File: src/rtl/addsub_pkg.sv
// Shared types and helpers for the pipelined adder/subtractor.
// Holds the flag bundle, the operation encodings and the saturation-value helper.
package addsub_pkg;

    typedef struct packed {
        logic carry;
        logic overflow;
        logic negative;
        logic zero;
    } addsub_flags_t;

    localparam logic OP_ADD = 1'b1;
    localparam logic OP_SUB = 1'b0;

    localparam int unsigned MAX_WIDTH = 64;

    // Clamp value for an overflowing operation; the value sits in the low `width` bits.
    function automatic logic [MAX_WIDTH-1:0] sat_value(input int unsigned width,
                                                       input logic        is_signed,
                                                       input logic        a_sign,
                                                       input logic        add_sub);
        logic [MAX_WIDTH-1:0] ones;
        ones = (width >= MAX_WIDTH) ? '1 : ((64'd1 << width) - 64'd1);
        if (is_signed) begin
            sat_value = a_sign ? (64'd1 << (width - 1)) : (ones >> 1);
        end else begin
            sat_value = (add_sub == OP_ADD) ? ones : '0;
        end
    endfunction

endpackage

File: src/rtl/addsub_slice.sv
// One carry slice of the pipelined adder: sum, carry-out and the slice-level
// two's-complement overflow term (only meaningful for the top slice).
module addsub_slice #(
    parameter int SW = 8
) (
    input  logic [SW-1:0] a,
    input  logic [SW-1:0] b,
    input  logic          cin,
    output logic [SW-1:0] sum,
    output logic          cout,
    output logic          ovf
);

    logic [SW:0] total;

    assign total = {1'b0, a} + {1'b0, b} + {{SW{1'b0}}, cin};
    assign sum   = total[SW-1:0];
    assign cout  = total[SW];
    assign ovf   = (a[SW-1] == b[SW-1]) && (sum[SW-1] != a[SW-1]);

endmodule

File: src/rtl/addsub_pipe.sv
// Pipelined add/sub: one operand slice per stage, carry registered between slices,
// elastic valid/ready with a single global stall; flags and saturation on the output.
module addsub_pipe
    import addsub_pkg::*;
#(
    parameter int WIDTH  = 16,
    parameter int STAGES = 2
) (
    input  logic             clk,
    input  logic             reset,
    input  logic             in_valid,
    output logic             in_ready,
    input  logic [WIDTH-1:0] dataa,
    input  logic [WIDTH-1:0] datab,
    input  logic             add_sub,
    input  logic             is_signed,
    input  logic             saturate,
    output logic             out_valid,
    input  logic             out_ready,
    output logic [WIDTH-1:0] result,
    output logic             carry,
    output logic             overflow,
    output logic             negative,
    output logic             zero
);

    localparam int SW = WIDTH / STAGES;

    if (STAGES < 1 || STAGES > WIDTH || (WIDTH % STAGES) != 0 || WIDTH > int'(MAX_WIDTH))
    begin : g_bad_params
        $error("addsub_pipe: WIDTH must be a multiple of STAGES, 1 <= STAGES <= WIDTH <= 64");
    end

    // One in-flight beat: operands (b already inverted for subtract), the partial
    // sum built so far, the carry into the next slice and the beat's mode bits.
    typedef struct packed {
        logic             valid;
        logic             add_sub;
        logic             is_signed;
        logic             saturate;
        logic [WIDTH-1:0] a;
        logic [WIDTH-1:0] b;
        logic [WIDTH-1:0] s;
        logic             c;
        logic             v;
    } beat_t;

    beat_t in_beat;
    beat_t stage_d [STAGES];
    beat_t stage_q [STAGES];
    beat_t last;
    logic  stall;

    assign last      = stage_q[STAGES-1];
    assign out_valid = last.valid;
    assign stall     = last.valid && !out_ready;
    assign in_ready  = !stall;

    always_comb begin
        in_beat           = '0;
        in_beat.valid     = in_valid;
        in_beat.add_sub   = add_sub;
        in_beat.is_signed = is_signed;
        in_beat.saturate  = saturate;
        in_beat.a         = dataa;
        in_beat.b         = (add_sub == OP_ADD) ? datab : ~datab;
        in_beat.c         = (add_sub == OP_SUB);
    end

    for (genvar k = 0; k < STAGES; k++) begin : g_stage
        beat_t         src;
        beat_t         nxt;
        logic [SW-1:0] sl_sum;
        logic          sl_cout;
        logic          sl_ovf;

        if (k == 0) begin : g_first
            assign src = in_beat;
        end else begin : g_next
            assign src = stage_q[k-1];
        end

        addsub_slice #(.SW(SW)) u_slice (
            .a    (src.a[k*SW +: SW]),
            .b    (src.b[k*SW +: SW]),
            .cin  (src.c),
            .sum  (sl_sum),
            .cout (sl_cout),
            .ovf  (sl_ovf)
        );

        always_comb begin
            nxt                 = src;
            nxt.s[k*SW +: SW]   = sl_sum;
            nxt.c               = sl_cout;
            nxt.v               = sl_ovf;
        end

        assign stage_d[k] = nxt;
    end

    always_ff @(posedge clk) begin
        for (int k = 0; k < STAGES; k++) begin
            if (reset) begin
                stage_q[k] <= '0;
            end else if (!stall) begin
                stage_q[k] <= stage_d[k];
            end
        end
    end

    logic          carry_raw;
    logic          ovf_raw;
    logic [WIDTH-1:0] sat_res;
    logic [WIDTH-1:0] final_res;
    addsub_flags_t flags;

    assign carry_raw = (last.add_sub == OP_ADD) ? last.c : ~last.c;
    assign ovf_raw   = last.is_signed ? last.v : carry_raw;
    assign sat_res   = WIDTH'(sat_value(WIDTH, last.is_signed, last.a[WIDTH-1], last.add_sub));
    assign final_res = (last.saturate && ovf_raw) ? sat_res : last.s;

    // Outputs read as zero whenever no result beat is presented.
    always_comb begin
        flags  = '0;
        result = '0;
        if (last.valid) begin
            result         = final_res;
            flags.carry    = carry_raw;
            flags.overflow = ovf_raw;
            flags.negative = final_res[WIDTH-1];
            flags.zero     = (final_res == '0);
        end
    end

    assign carry    = flags.carry;
    assign overflow = flags.overflow;
    assign negative = flags.negative;
    assign zero     = flags.zero;

endmodule

File: config.mk
export PLATFORM = ihp-sg13g2
export DESIGN_NAME = addsub_pipe
export DESIGN_NICKNAME = d
export VERILOG_FILES = /design/src/rtl/addsub_pkg.sv /design/src/rtl/addsub_slice.sv /design/src/rtl/addsub_pipe.sv
export SDC_FILE = /design/constraint.sdc
export NUM_CORES = 1
export LEC_CHECK = 0
export ABC_AREA = 1
export BUFFER_PORTS_ARGS = -buffer_cell sg13g2_buf_1
export CELL_PAD_IN_SITES_DETAIL_PLACEMENT = 1
export CELL_PAD_IN_SITES_GLOBAL_PLACEMENT = 2
export CORE_ASPECT_RATIO = 0.8
export CORE_UTILIZATION = 30
export CTS_BUF_LIST = sg13g2_buf_4 sg13g2_buf_8 sg13g2_buf_16
export CTS_CLUSTER_DIAMETER = 150
export DETAILED_ROUTE_END_ITERATION = 8
export HOLD_SLACK_MARGIN = 0.03
export MAX_ROUTING_LAYER = Metal4
export PLACE_DENSITY = 0.79
export SLEW_MARGIN = 20
export SYNTH_ARGS = -nofsm -noshare
export SYNTH_HDL_FRONTEND = slang
export SYNTH_SLANG_ARGS = --single-unit
File: constraint.sdc
create_clock -name clk -period 1.9 [get_ports clk]
set_clock_uncertainty 0.2 [all_clocks]
set_input_delay 0.285 -clock clk [delete_from_list [all_inputs] [get_ports clk]]
set_output_delay 0.285 -clock clk [all_outputs]
set_load 0.02 [all_outputs]
==> out/metrics.sh, run 1 <==
RUN_STATUS='complete, no violations'
FINALHOLDVIOLCOUNT=0
METAL4WIRELENGTH_UM=0
SETUP-TNS-FINAL_NS=0
SEQ_AREA_FRAC_SYNTH_PCT=48.31
POST_DRT_VIA_CELL_RATIO=4.949
DIEHEIGHT_UM=153.6
FIN_CRIT_NS=1.871
DETAILED_ROUTER_ITERATION_COUNT_BEFORE_ANTENNA_REPAIR=4
IR_WORST_VDD_V=0.005223
HOLD_PATH_CLASS='in2reg'
FLOORPLAN.TAPCELLS=0
FINAL_LAYOUT_SIZE_SUFFIX_GT1_SHARE_PCT=14.90
FINAL.SETUP.WORST_SLACK_NS=0.02915
MAX-CLOCK-PATH-BUFFERS=2
DR_TOTAL_VIAS=2524
WORST-R2R-SETUP-SLACK_NS=0.21
FLOORPLAN.IO_PINS=61
MIN_PERIOD_OVER_PERIOD_PCT=98.47
SYNTHESIS.AREA_MM2=0.005273
DETAIL_ROUTE.DRC_VIOLATIONS=0
METAL3WIRELENGTH_UM=4988
DIE_AREA_MM2=0.02814
ENDPOINT_KIND='primary output'
DRT-TOTAL-WL_UM=10830
CRITICAL_PATH.STARTPOINT_TYPE='flop'
TIMING.RR.END='stage_q[1][1]'
CLK-INSERTION-DELAY-LATE_NS=0.18
DIE-WIDTH_UM=183.2
POST-DP-HPWL_UM=8856
LARGEST-REGISTER='stage_q'
SYNTHESIS.INSTANCES=364
PATH_CLASS='reg2out'
DRT_ITER0_MARKERS=81
ROUTED_WIRE_LENGTH_PER_INSTANCE_UM=21.24
FIRST_GLOBAL_VIAS=2748
TIMING.CRITICAL_PATH.REQUIRED_NS=1.41
FINAL_NETS=547
WORST_HOLD_SLACK_NS=0.06430
MAX_FREQ_GHz=0.5345
ANTENNA-DIODE-COUNT=0
SYNTH.AVG_CELL_AREA_UM2=14.49
CORE.ROWCOUNT=30
GRTUSAGETOTAL_PCT=7.239
CTS_INSERTED_BUFFERS=9
GRT_FIRST_PASS_WIRELENGTH_UM=16860
CRITICAL_PATH.REG2REG.STARTPOINT='stage_q[0][42]'
NUMPORTBUFFERS=60
FINAL_ANTENNA_NET_COUNT=0
FLOORPLAN.INITIALDENSITY_PCT=31.45
PINS_OVER_THEIR_FANOUT_LIMIT=0
LARGEST_REGISTER_FFS=52
POWER_uW=2595
YOSYS.CELL_TYPES.COUNT=23
RSZ0062_AT_GRT='yes'
GRT_ANTENNA_BEFORE_REPAIR=0
CTS_HOLD_BUF=0
GLOBALROUTE.TOTALOVERFLOW=0
YOSYSWARNINGCOUNT=1
TOP_REGS='stage_q (52)'
POWER_LEAKAGE_uW=0.6085
H-TREE-DEPTH=3
WL_METAL2_UM=5841
CRIT_PATH_START='stage_q[1][52]'
CRIT_ARRIVAL_NS=1.39
GRT_MAX_DEGREE=9
COUNT_OF_ENDPOINTS_FAILING_SETUP_IN_THE_FINAL_REPORT=0
SYNTH.FF_LATCH_COUNT=52
TIGHTESTPINTRANSITION_NS=0.2265
LAYOUT-AREA-OVERHEAD-VS-SYNTH_PCT=26.81
GLOBALPLACE.CONGESTION=0.5717
SLEW_HEADROOM_PCT=90.96
WORSTSETUPENDPOINT='result[5]'
CTS.SINK_COUNT=52
PLACE_WORST_SETUP_SLACK_NS=0.04344
LARGEST_DRIVER_FANOUT_ON_THE_CRITICAL_PATH=8
CTS_TREE='done'
CAP_VIOLATIONS=0
COREAREA_MM2=0.01677
WORST_R2R_PATH_DEPTH=16
CTS-ROOT-BUF='sg13g2_buf_8'
CLK_PIN_SLEW_WORST_PATHS_NS=0.03
P_PER_AREA_mW_PER_MM2=388.1
NUMBER_OF_PINS_EXCEEDING_THEIR_MAX_SLEW_LIMIT_IN_THE_FINAL_REPORT=0
## repair_timing
action	CTS	global route
setup buffers	6	4
pin swaps	5	8
gates resized for setup	14	42
setup endpoints to repair	11	19
## final cells by class
type / count / area (µm²)
Timing Repair Buffer: 98 / 856.4
Inverter: 34 / 188.7
Multi-Input combinational cell: 261 / 2475
Clock inverter: 4 / 21.77
Clock buffer: 9 / 212.3
Tie cell: 52 / 377.4
Fill cell: 1253 / 10080
Sequential cell: 52 / 2555
## placed cells by master (no fill, tap or decap)
cell type	count
sg13g2_dfrbpq_1	48
sg13g2_nand4_1	4
sg13g2_nand2_2	16
sg13g2_buf_8	15
sg13g2_a21oi_1	9
sg13g2_xnor2_1	9
sg13g2_inv_1	36
sg13g2_dfrbpq_2	4
sg13g2_nand2_1	95
sg13g2_nand3b_1	1
sg13g2_a21oi_2	14
sg13g2_buf_2	18
sg13g2_nand3_1	9
sg13g2_buf_4	2
sg13g2_o21ai_1	56
sg13g2_inv_2	2
sg13g2_nor2b_1	1
sg13g2_buf_1	72
sg13g2_nor2_2	4
sg13g2_a21o_1	1
sg13g2_xor2_1	22
sg13g2_nor2_1	16
sg13g2_tiehi	52
sg13g2_nand2b_1	3
sg13g2_nor4_2	1
## critical path, stage by stage (launching register included)
cell             delay (ns)
sg13g2_dfrbpq_2        0.19
sg13g2_xor2_1          0.12
sg13g2_nor2_2          0.07
sg13g2_a21oi_2         0.04
sg13g2_nor2_2          0.09
sg13g2_buf_2           0.10
sg13g2_nand3b_1        0.16
sg13g2_buf_2           0.14
sg13g2_buf_8           0.09
sg13g2_a21oi_1         0.08
sg13g2_buf_2           0.13
## kinds of logic after synthesis
| kind of cell | Yosys count | synth area share (%) |
|---|---|---|
| simple gates | 150 | 22.44 |
| flops | 52 | 48.31 |
| xor+xnor | 31 | 8.534 |
| compound gates | 80 | 13.94 |
| buf+inv | 50 | 6.641 |
| other cells | 1 | 0.1376 |
## power by group
group	internal, µW	switching (µW)	total, µW
logic	132	199	330
registers	1600	37.6	1640
clock network	355	268	623
## per-stage QoR
stage | std cells | util [%] | cell area (µm²)
after floorplan | 415 | - | 5643
after CTS | 506 | 38.45 | 6447
after global routing | 510 | 39.88 | 6686
after global placement | 487 | 36.53 | 6124
final | 510 | 39.88 | 6686
after detailed placement | 487 | 36.53 | 6124
## routing by layer
metal / up-vias / track usage [%] / share of wire, %
Metal1: 1441 / - / -
Metal4: 0 / 0 / 0
Metal2: 1083 / 12.74 / 54
Metal3: 0 / 8.581 / 46
Metal5: - / - / 0
## synthesized netlist by cell type (all sizes together)
cell type	number	share of area, %
nor4	1	0.21
nand2	111	16
nand3b	1	0.24
inv	34	3.5
xnor2	9	2.5
nor2b	1	0.17
nand4	4	0.83
nor2	20	2.8
buf	16	3.1
a21oi	23	4.1
xor2	22	6.1
a21o	1	0.24
o21ai	56	9.6
dfrbpq	52	48
nand2b	3	0.52
tiehi	1	0.14
nand3	9	1.5
## worst min-delay path by stage
stage / cells after the start / slack (ns) / startpoint / end
finish: 2 / 0.06 / reset / stage_q[1][53]
global route: 3 / 0.06 / dataa[15] / stage_q[0][49]
CTS: 2 / 0.06 / reset / stage_q[1][53]
detailed placement: 2 / 0.08 / stage_q[0][3] / stage_q[0][3]
floorplan: 2 / 0.07 / stage_q[0][2] / stage_q[0][2]
global placement: 2 / 0.08 / stage_q[1][9] / stage_q[1][9]
(Power assumes the default switching activity.)
==> run 2, diff against run 1 <==
--- a/config.mk
+++ b/config.mk
@@ -10,9 +10,9 @@
 export CELL_PAD_IN_SITES_DETAIL_PLACEMENT = 1
 export CELL_PAD_IN_SITES_GLOBAL_PLACEMENT = 2
 export CORE_ASPECT_RATIO = 0.8
+export CORE_MARGIN = 20
 export CORE_UTILIZATION = 30
 export CTS_BUF_LIST = sg13g2_buf_4 sg13g2_buf_8 sg13g2_buf_16
-export CTS_CLUSTER_DIAMETER = 150
 export DETAILED_ROUTE_END_ITERATION = 8
 export HOLD_SLACK_MARGIN = 0.03
 export MAX_ROUTING_LAYER = Metal4
==> out/metrics.sh, run 2 (synthesized netlist as in run 1, its figures left out) <==
TIGHTESTPINTRANSITION_NS=0.2715
NUMBER_OF_PINS_EXCEEDING_THEIR_MAX_SLEW_LIMIT_IN_THE_FINAL_REPORT=0
DR_TOTAL_VIAS=2570
TOP_USAGE_LAYER='Metal2'
CPMAXSTAGEDELAYCELL='sg13g2_dfrbpq_2'
CTS.SINK_COUNT=52
DETAIL_ROUTE.DRC_VIOLATIONS=0
LARGEST_DRIVER_FANOUT_ON_THE_CRITICAL_PATH=3
P_SEQ_SHARE_PCT=62.8
IR_WORST_VDD_V=0.006273
POWER_uW=2615
DRT_ITER0_MARKERS=70
DETAILED_ROUTER_ITERATION_COUNT_BEFORE_ANTENNA_REPAIR=4
METAL4_USAGE_PCT=0
GRT_USE_METAL2_PCT=12.34
CRIT_ARRIVAL_NS=1.41
LARGEST_REGISTER_FFS=52
TIMING.CRITICAL_PATH.REQUIRED_NS=1.41
SLEW_HEADROOM_PCT=89.17
P_PER_AREA_mW_PER_MM2=382.2
GLOBALROUTE.TOTALOVERFLOW=0
DIE_AREA_MM2=0.02985
ROUTED_WIRE_LENGTH_PER_INSTANCE_UM=22.35
WORST_HOLD_SLACK_NS=0.06585
CTS-ROOT-BUF='sg13g2_buf_8'
FINAL_NETS=548
GRT_ANTENNA_BEFORE_REPAIR=0
PATH_CLASS='reg2out'
POWER.SHARE.CLOCK_PCT=24.1
GLOBALPLACE.CONGESTION=0.6593
FINALHOLDVIOLCOUNT=0
PLACEMENT.CELL_AREA_MM2=0.006098
MAX-CLOCK-PATH-BUFFERS=2
COREAREA_MM2=0.01677
GRTUSAGETOTAL_PCT=7.097
LAYOUT.CELLS.MOST_COMMON='sg13g2_nand2_1'
H-TREE-DEPTH=3
CRITICAL_PATH.CELL_CHAIN='xor2_1 -> nor2_2 -> a21oi_2 -> nor2_2 -> buf_2 -> nand3b_1 -> inv_2 -> a21oi_2 -> nand4_1 -> nor4_2 -> buf_2'
PINS_OVER_THEIR_FANOUT_LIMIT=0
CTS_TREE='done'
FLOORPLAN.IO_PINS=61
CRITPATHTOPFAMILY='simple AND/OR/NAND/NOR gates'
MIN_PERIOD_OVER_PERIOD_PCT=99.61
P_COMB_SHARE_PCT=13.1
CRITICAL-PATH-MAX-STAGE-DELAY_NS=0.19
LAYOUT-AREA-OVERHEAD-VS-SYNTH_PCT=29.77
GRT_MAX_DEGREE=9
DRT-TOTAL-WL_UM=11420
DESIGN_AREA_MM2=0.006842
GRT_UTIL_METAL3_PCT=8.525
CTS_INSERTED_BUFFERS=9
RSZ0062_AT_GRT='yes'
DIE-WIDTH_UM=188.2
PLACE_WORST_SETUP_SLACK_NS=0.02180
SWITCHING_SHARE_PCT=19.86
MOST-COMMON-LAYOUT-CELLS='sg13g2_nand2_1 (95), sg13g2_buf_1 (74), sg13g2_o21ai_1 (56)'
CELLINTERNALPOWER_uW=2095
NUMPORTBUFFERS=60
POST_DRT_VIA_CELL_RATIO=5.029
CLK-INSERTION-DELAY-LATE_NS=0.18
DIEHEIGHT_UM=158.6
CLK_PIN_SLEW_WORST_PATHS_NS=0.03
LAYOUTNONFILLERINSTCOUNT=511
COUNT_OF_ENDPOINTS_FAILING_SETUP_IN_THE_FINAL_REPORT=0
FINAL_LAYOUT_SIZE_SUFFIX_GT1_SHARE_PCT=15.07
SWITCHING_POWER_uW=519.3
ANTENNA-DIODE-COUNT=0
CORE.ROWCOUNT=30
FIN_CRIT_NS=1.893
DP.CELLS=484
FIRST_GLOBAL_VIAS=2889
GRT_FIRST_PASS_WIRELENGTH_UM=17740
LARGEST-REGISTER='stage_q'
POWER_LEAKAGE_uW=0.6072
FLOORPLAN.INITIALDENSITY_PCT=31.45
FLOORPLAN.TAPCELLS=0
ENDPOINT_KIND='primary output'
CAP_VIOLATIONS=0
RUN_STATUS='complete, no violations'
MAX_FREQ_GHz=0.5284
CRITICAL_PATH.STARTPOINT_TYPE='flop'
HOLD_PATH_CLASS='in2reg'
FINAL.SETUP.WORST_SLACK_NS=0.007317
TOP_REGS='stage_q (52)'
FINAL_ANTENNA_NET_COUNT=0
WORST-PATH-BUF-INV=3
POST-DP-HPWL_UM=9260
run 2: changes by cell type in the layout (fill, tap and decap cells not counted):
cell,before,now
sg13g2_dfrbpq_1,48,50
sg13g2_buf_4,2,0
sg13g2_nor2_1,16,15
sg13g2_buf_1,72,74
sg13g2_nor2_2,4,5
sg13g2_buf_2,18,9
sg13g2_a21oi_1,9,6
sg13g2_a21oi_2,14,17
sg13g2_dfrbpq_2,4,2
sg13g2_buf_8,15,25
run 2: power groups by stage:
stage	registers, µW	logic, µW	clock network (µW)
after floorplan	1640	221	0
after global placement	1650	295	0
after detailed placement	1650	305	0
after CTS	1640	317	649
after global routing	1650	390	683
final	1640	344	630
run 2: worst paths after layout:
check	start	endpoint	slack, ns	cells past startpoint
hold / removal	reset	stage_q[1][53]	0.07	2
hold reg to reg	stage_q[1][4]	stage_q[1][4]	0.09	2
setup reg to reg	stage_q[0][26]	stage_q[1][17]	0.23	17
setup / recovery	stage_q[1][52]	zero	0.007	11
run 2: cell type report:
type	count	area, µm²
Fill cell	1225	9923
Clock buffer	9	212.3
Tie cell	52	377.4
Sequential cell	52	2551
Inverter	34	188.7
Timing Repair Buffer	99	996.1
Multi-Input combinational cell	261	2495
Clock inverter	4	21.77
run 2: per-stage QoR:
| stage | utilization, % | TNS [ns] |
|---|---|---|
| floorplan | - | 0 |
| global placement | 36.37 | 0 |
| detailed placement | 36.37 | 0 |
| CTS | 38.46 | -0.01121 |
| global route | 40.81 | -1.138 |
| finish | 40.81 | 0 |
run 2: what timing repair did:
item,4_1_cts,5_1_grt
hold buffers,0,0
setup endpoints to repair,12,18
setup buffers,7,7
resized for setup,22,46
pin swaps,4,7
run 2: per-layer routing:
layer / wire [µm] / vias to the layer above
Metal1: - / 1443
Metal2: 6343 / 1119
Metal3: 5031 / 8
Metal4: 48 / 0
Metal5: 0 / -
==> run 3, diff against run 2 <==
--- a/config.mk
+++ b/config.mk
@@ -6,7 +6,7 @@
 export NUM_CORES = 1
 export LEC_CHECK = 0
 export ABC_AREA = 1
-export BUFFER_PORTS_ARGS = -buffer_cell sg13g2_buf_1
+export BUFFER_PORTS_ARGS = -buffer_cell sg13g2_buf_2
 export CELL_PAD_IN_SITES_DETAIL_PLACEMENT = 1
 export CELL_PAD_IN_SITES_GLOBAL_PLACEMENT = 2
 export CORE_ASPECT_RATIO = 0.8
==> out/metrics.sh, run 3 (synthesized netlist as in run 1, its figures left out) <==
FINALHOLDVIOLCOUNT=0
CTS_INSERTED_BUFFERS=9
GRTUSAGETOTAL_PCT=7.164
P_COMB_SHARE_PCT=12.6
LARGEST_REGISTER_FFS=52
NFILLCELLS=1247
CTS-ROOT-BUF='sg13g2_buf_8'
LARGEST_DRIVER_FANOUT_ON_THE_CRITICAL_PATH=3
COUNT_OF_ENDPOINTS_FAILING_SETUP_IN_THE_FINAL_REPORT=0
CPMAXSTAGEDELAYCELL='sg13g2_dfrbpq_2'
CLK_PIN_SLEW_WORST_PATHS_NS=0.03
DIE-WIDTH_UM=188.2
PINS_OVER_THEIR_FANOUT_LIMIT=0
LARGEST-REGISTER='stage_q'
SETUP-TNS-FINAL_NS=0
MIN_PERIOD_OVER_PERIOD_PCT=96.64
HOLD_PATH_CLASS='in2reg'
GRT_MAX_DEGREE=9
DIE_AREA_MM2=0.02985
CRITICAL_PATH.CELL_CHAIN='xor2_1 -> nor2_2 -> a21oi_2 -> nor2_2 -> buf_2 -> nand3b_1 -> inv_2 -> a21oi_2 -> nand4_1 -> nor4_2 -> buf_2'
POWER.SHARE.CLOCK_PCT=23.9
IR_WORST_VDD_V=0.003354
DRT_ITER0_MARKERS=87
POWER_uW=2588
POST-ROUTE-UTIL_PCT=39.36
GLOBALPLACE.CONGESTION=0.6561
CELLINTERNALPOWER_uW=2090
CRIT_ARRIVAL_NS=1.35
POST-DP-HPWL_UM=9157
CRITICAL_PATH.STARTPOINT_TYPE='flop'
P_PER_AREA_mW_PER_MM2=392.2
SWITCHING_POWER_uW=497.4
CRITICAL-PATH-MAX-STAGE-DELAY_NS=0.19
MAX-CLOCK-PATH-BUFFERS=2
DRT-TOTAL-WL_UM=11230
TIMING.CRITICAL_PATH.REQUIRED_NS=1.41
DP.CELLS=487
FLOORPLAN.IO_PINS=61
DIEHEIGHT_UM=158.6
FIN_CRIT_NS=1.836
FINAL_LAYOUT_SIZE_SUFFIX_GT1_SHARE_PCT=20.08
TIGHTESTPINTRANSITION_NS=0.2982
FINAL_ANTENNA_NET_COUNT=0
CLK-INSERTION-DELAY-LATE_NS=0.17
CTS.SINK_COUNT=52
LAYOUTNONFILLERINSTCOUNT=508
MAX_FREQ_GHz=0.5446
COREAREA_MM2=0.01677
LAYOUT-AREA-OVERHEAD-VS-SYNTH_PCT=25.15
GRT_ANTENNA_BEFORE_REPAIR=0
ROUTED_WIRE_LENGTH_PER_INSTANCE_UM=22.10
DETAIL_ROUTE.DRC_VIOLATIONS=0
CAP_VIOLATIONS=0
NUMPORTBUFFERS=60
POST_DRT_VIA_CELL_RATIO=5.002
GRT_FIRST_PASS_WIRELENGTH_UM=17780
MOST-COMMON-LAYOUT-CELLS='sg13g2_nand2_1 (96), sg13g2_buf_2 (63), sg13g2_o21ai_1 (56)'
FINAL_NETS=545
LAYOUT.CELLS.MOST_COMMON='sg13g2_nand2_1'
RUN_STATUS='complete, no violations'
ANTENNA-DIODE-COUNT=0
ENDPOINT_KIND='primary output'
SLEW_HEADROOM_PCT=88.11
PATH_CLASS='reg2out'
MULTI_INPUT_AREA_MM2=0.002424
CTS_TREE='done'
POWER_LEAKAGE_uW=0.6159
CORE.ROWCOUNT=30
DETAILED_ROUTER_ITERATION_COUNT_BEFORE_ANTENNA_REPAIR=4
H-TREE-DEPTH=3
SEQUENTIAL_CELL_AREA_MM2=0.002551
RSZ0062_AT_GRT='yes'
SWITCHING_SHARE_PCT=19.21
P_SEQ_SHARE_PCT=63.5
GLOBALROUTE.TOTALOVERFLOW=0
FIRST_GLOBAL_VIAS=2880
FLOORPLAN.TAPCELLS=0
DR_TOTAL_VIAS=2541
TOP_REGS='stage_q (52)'
NUMBER_OF_PINS_EXCEEDING_THEIR_MAX_SLEW_LIMIT_IN_THE_FINAL_REPORT=0
FLOORPLAN.INITIALDENSITY_PCT=31.45
-- run 3: final cells by class --
type | count | share of cell area [%]
timing repair buffer | 96 | 12.51
multi-input combinational | 261 | 36.73
clock inverter | 4 | 0.3299
inverter | 34 | 2.832
tie | 52 | 5.719
sequential | 52 | 38.66
clock buffer | 9 | 3.217
-- run 3: layer usage --
metal / track usage (%) / part of all wire (%) / routed length, µm
Metal5: - / 0 / 0
Metal4: 0 / 0.42 / 47
Metal3: 8.673 / 47 / 5229
Metal2: 12.37 / 53 / 5950
-- run 3: through the flow --
stage	setup WS, ns	hold slack (ns)	area, µm²
floorplan	0.1469	0.06749	5643
global placement	0.1700	0.08043	6225
detailed placement	0.1046	0.08654	6225
CTS	0.007903	0.04303	6516
global route	-0.05550	0.04869	6599
finish	0.06380	0.04737	6599
-- run 3: power by group through the flow --
| stage | Clock [µW] | Sequential [µW] | Combinational [µW] |
|---|---|---|---|
| 3_5_place_dp | 0 | 1660 | 313 |
| 4_1_cts | 638 | 1640 | 321 |
| 5_1_grt | 673 | 1650 | 371 |
| 2_1_floorplan | 0 | 1640 | 221 |
| 3_3_place_gp | 0 | 1650 | 306 |
| 6_report | 619 | 1640 | 326 |
-- run 3: final timing paths --
kind | startpoint | to | depth (start not counted) | slack (ns)
hold / removal | reset | stage_q[1][53] | 2 | 0.05
setup / recovery | stage_q[1][1] | zero | 11 | 0.06
setup reg to reg | stage_q[0][26] | stage_q[1][17] | 17 | 0.22
hold reg to reg | stage_q[1][14] | stage_q[1][14] | 2 | 0.09
-- run 3: timing repair --
| item | 4_1_cts | 5_1_grt |
|---|---|---|
| hold buffers | 0 | 0 |
| endpoints found under the setup margin | 9 | 13 |
| endpoints found under the hold margin | 0 | 0 |
| pin swaps | 4 | 6 |
| setup buffers | 2 | 6 |
| gates resized for setup | 11 | 10 |
-- run 3: critical path: cells and delay by family, from the launching register on --
kind,cells,cell delay [ns]
buffers and inverters,3,0.26
AND/OR/NAND/NOR,5,0.45
AO/OA/AOI/OAI,2,0.15
flip-flops,1,0.19
XOR/XNOR,1,0.14
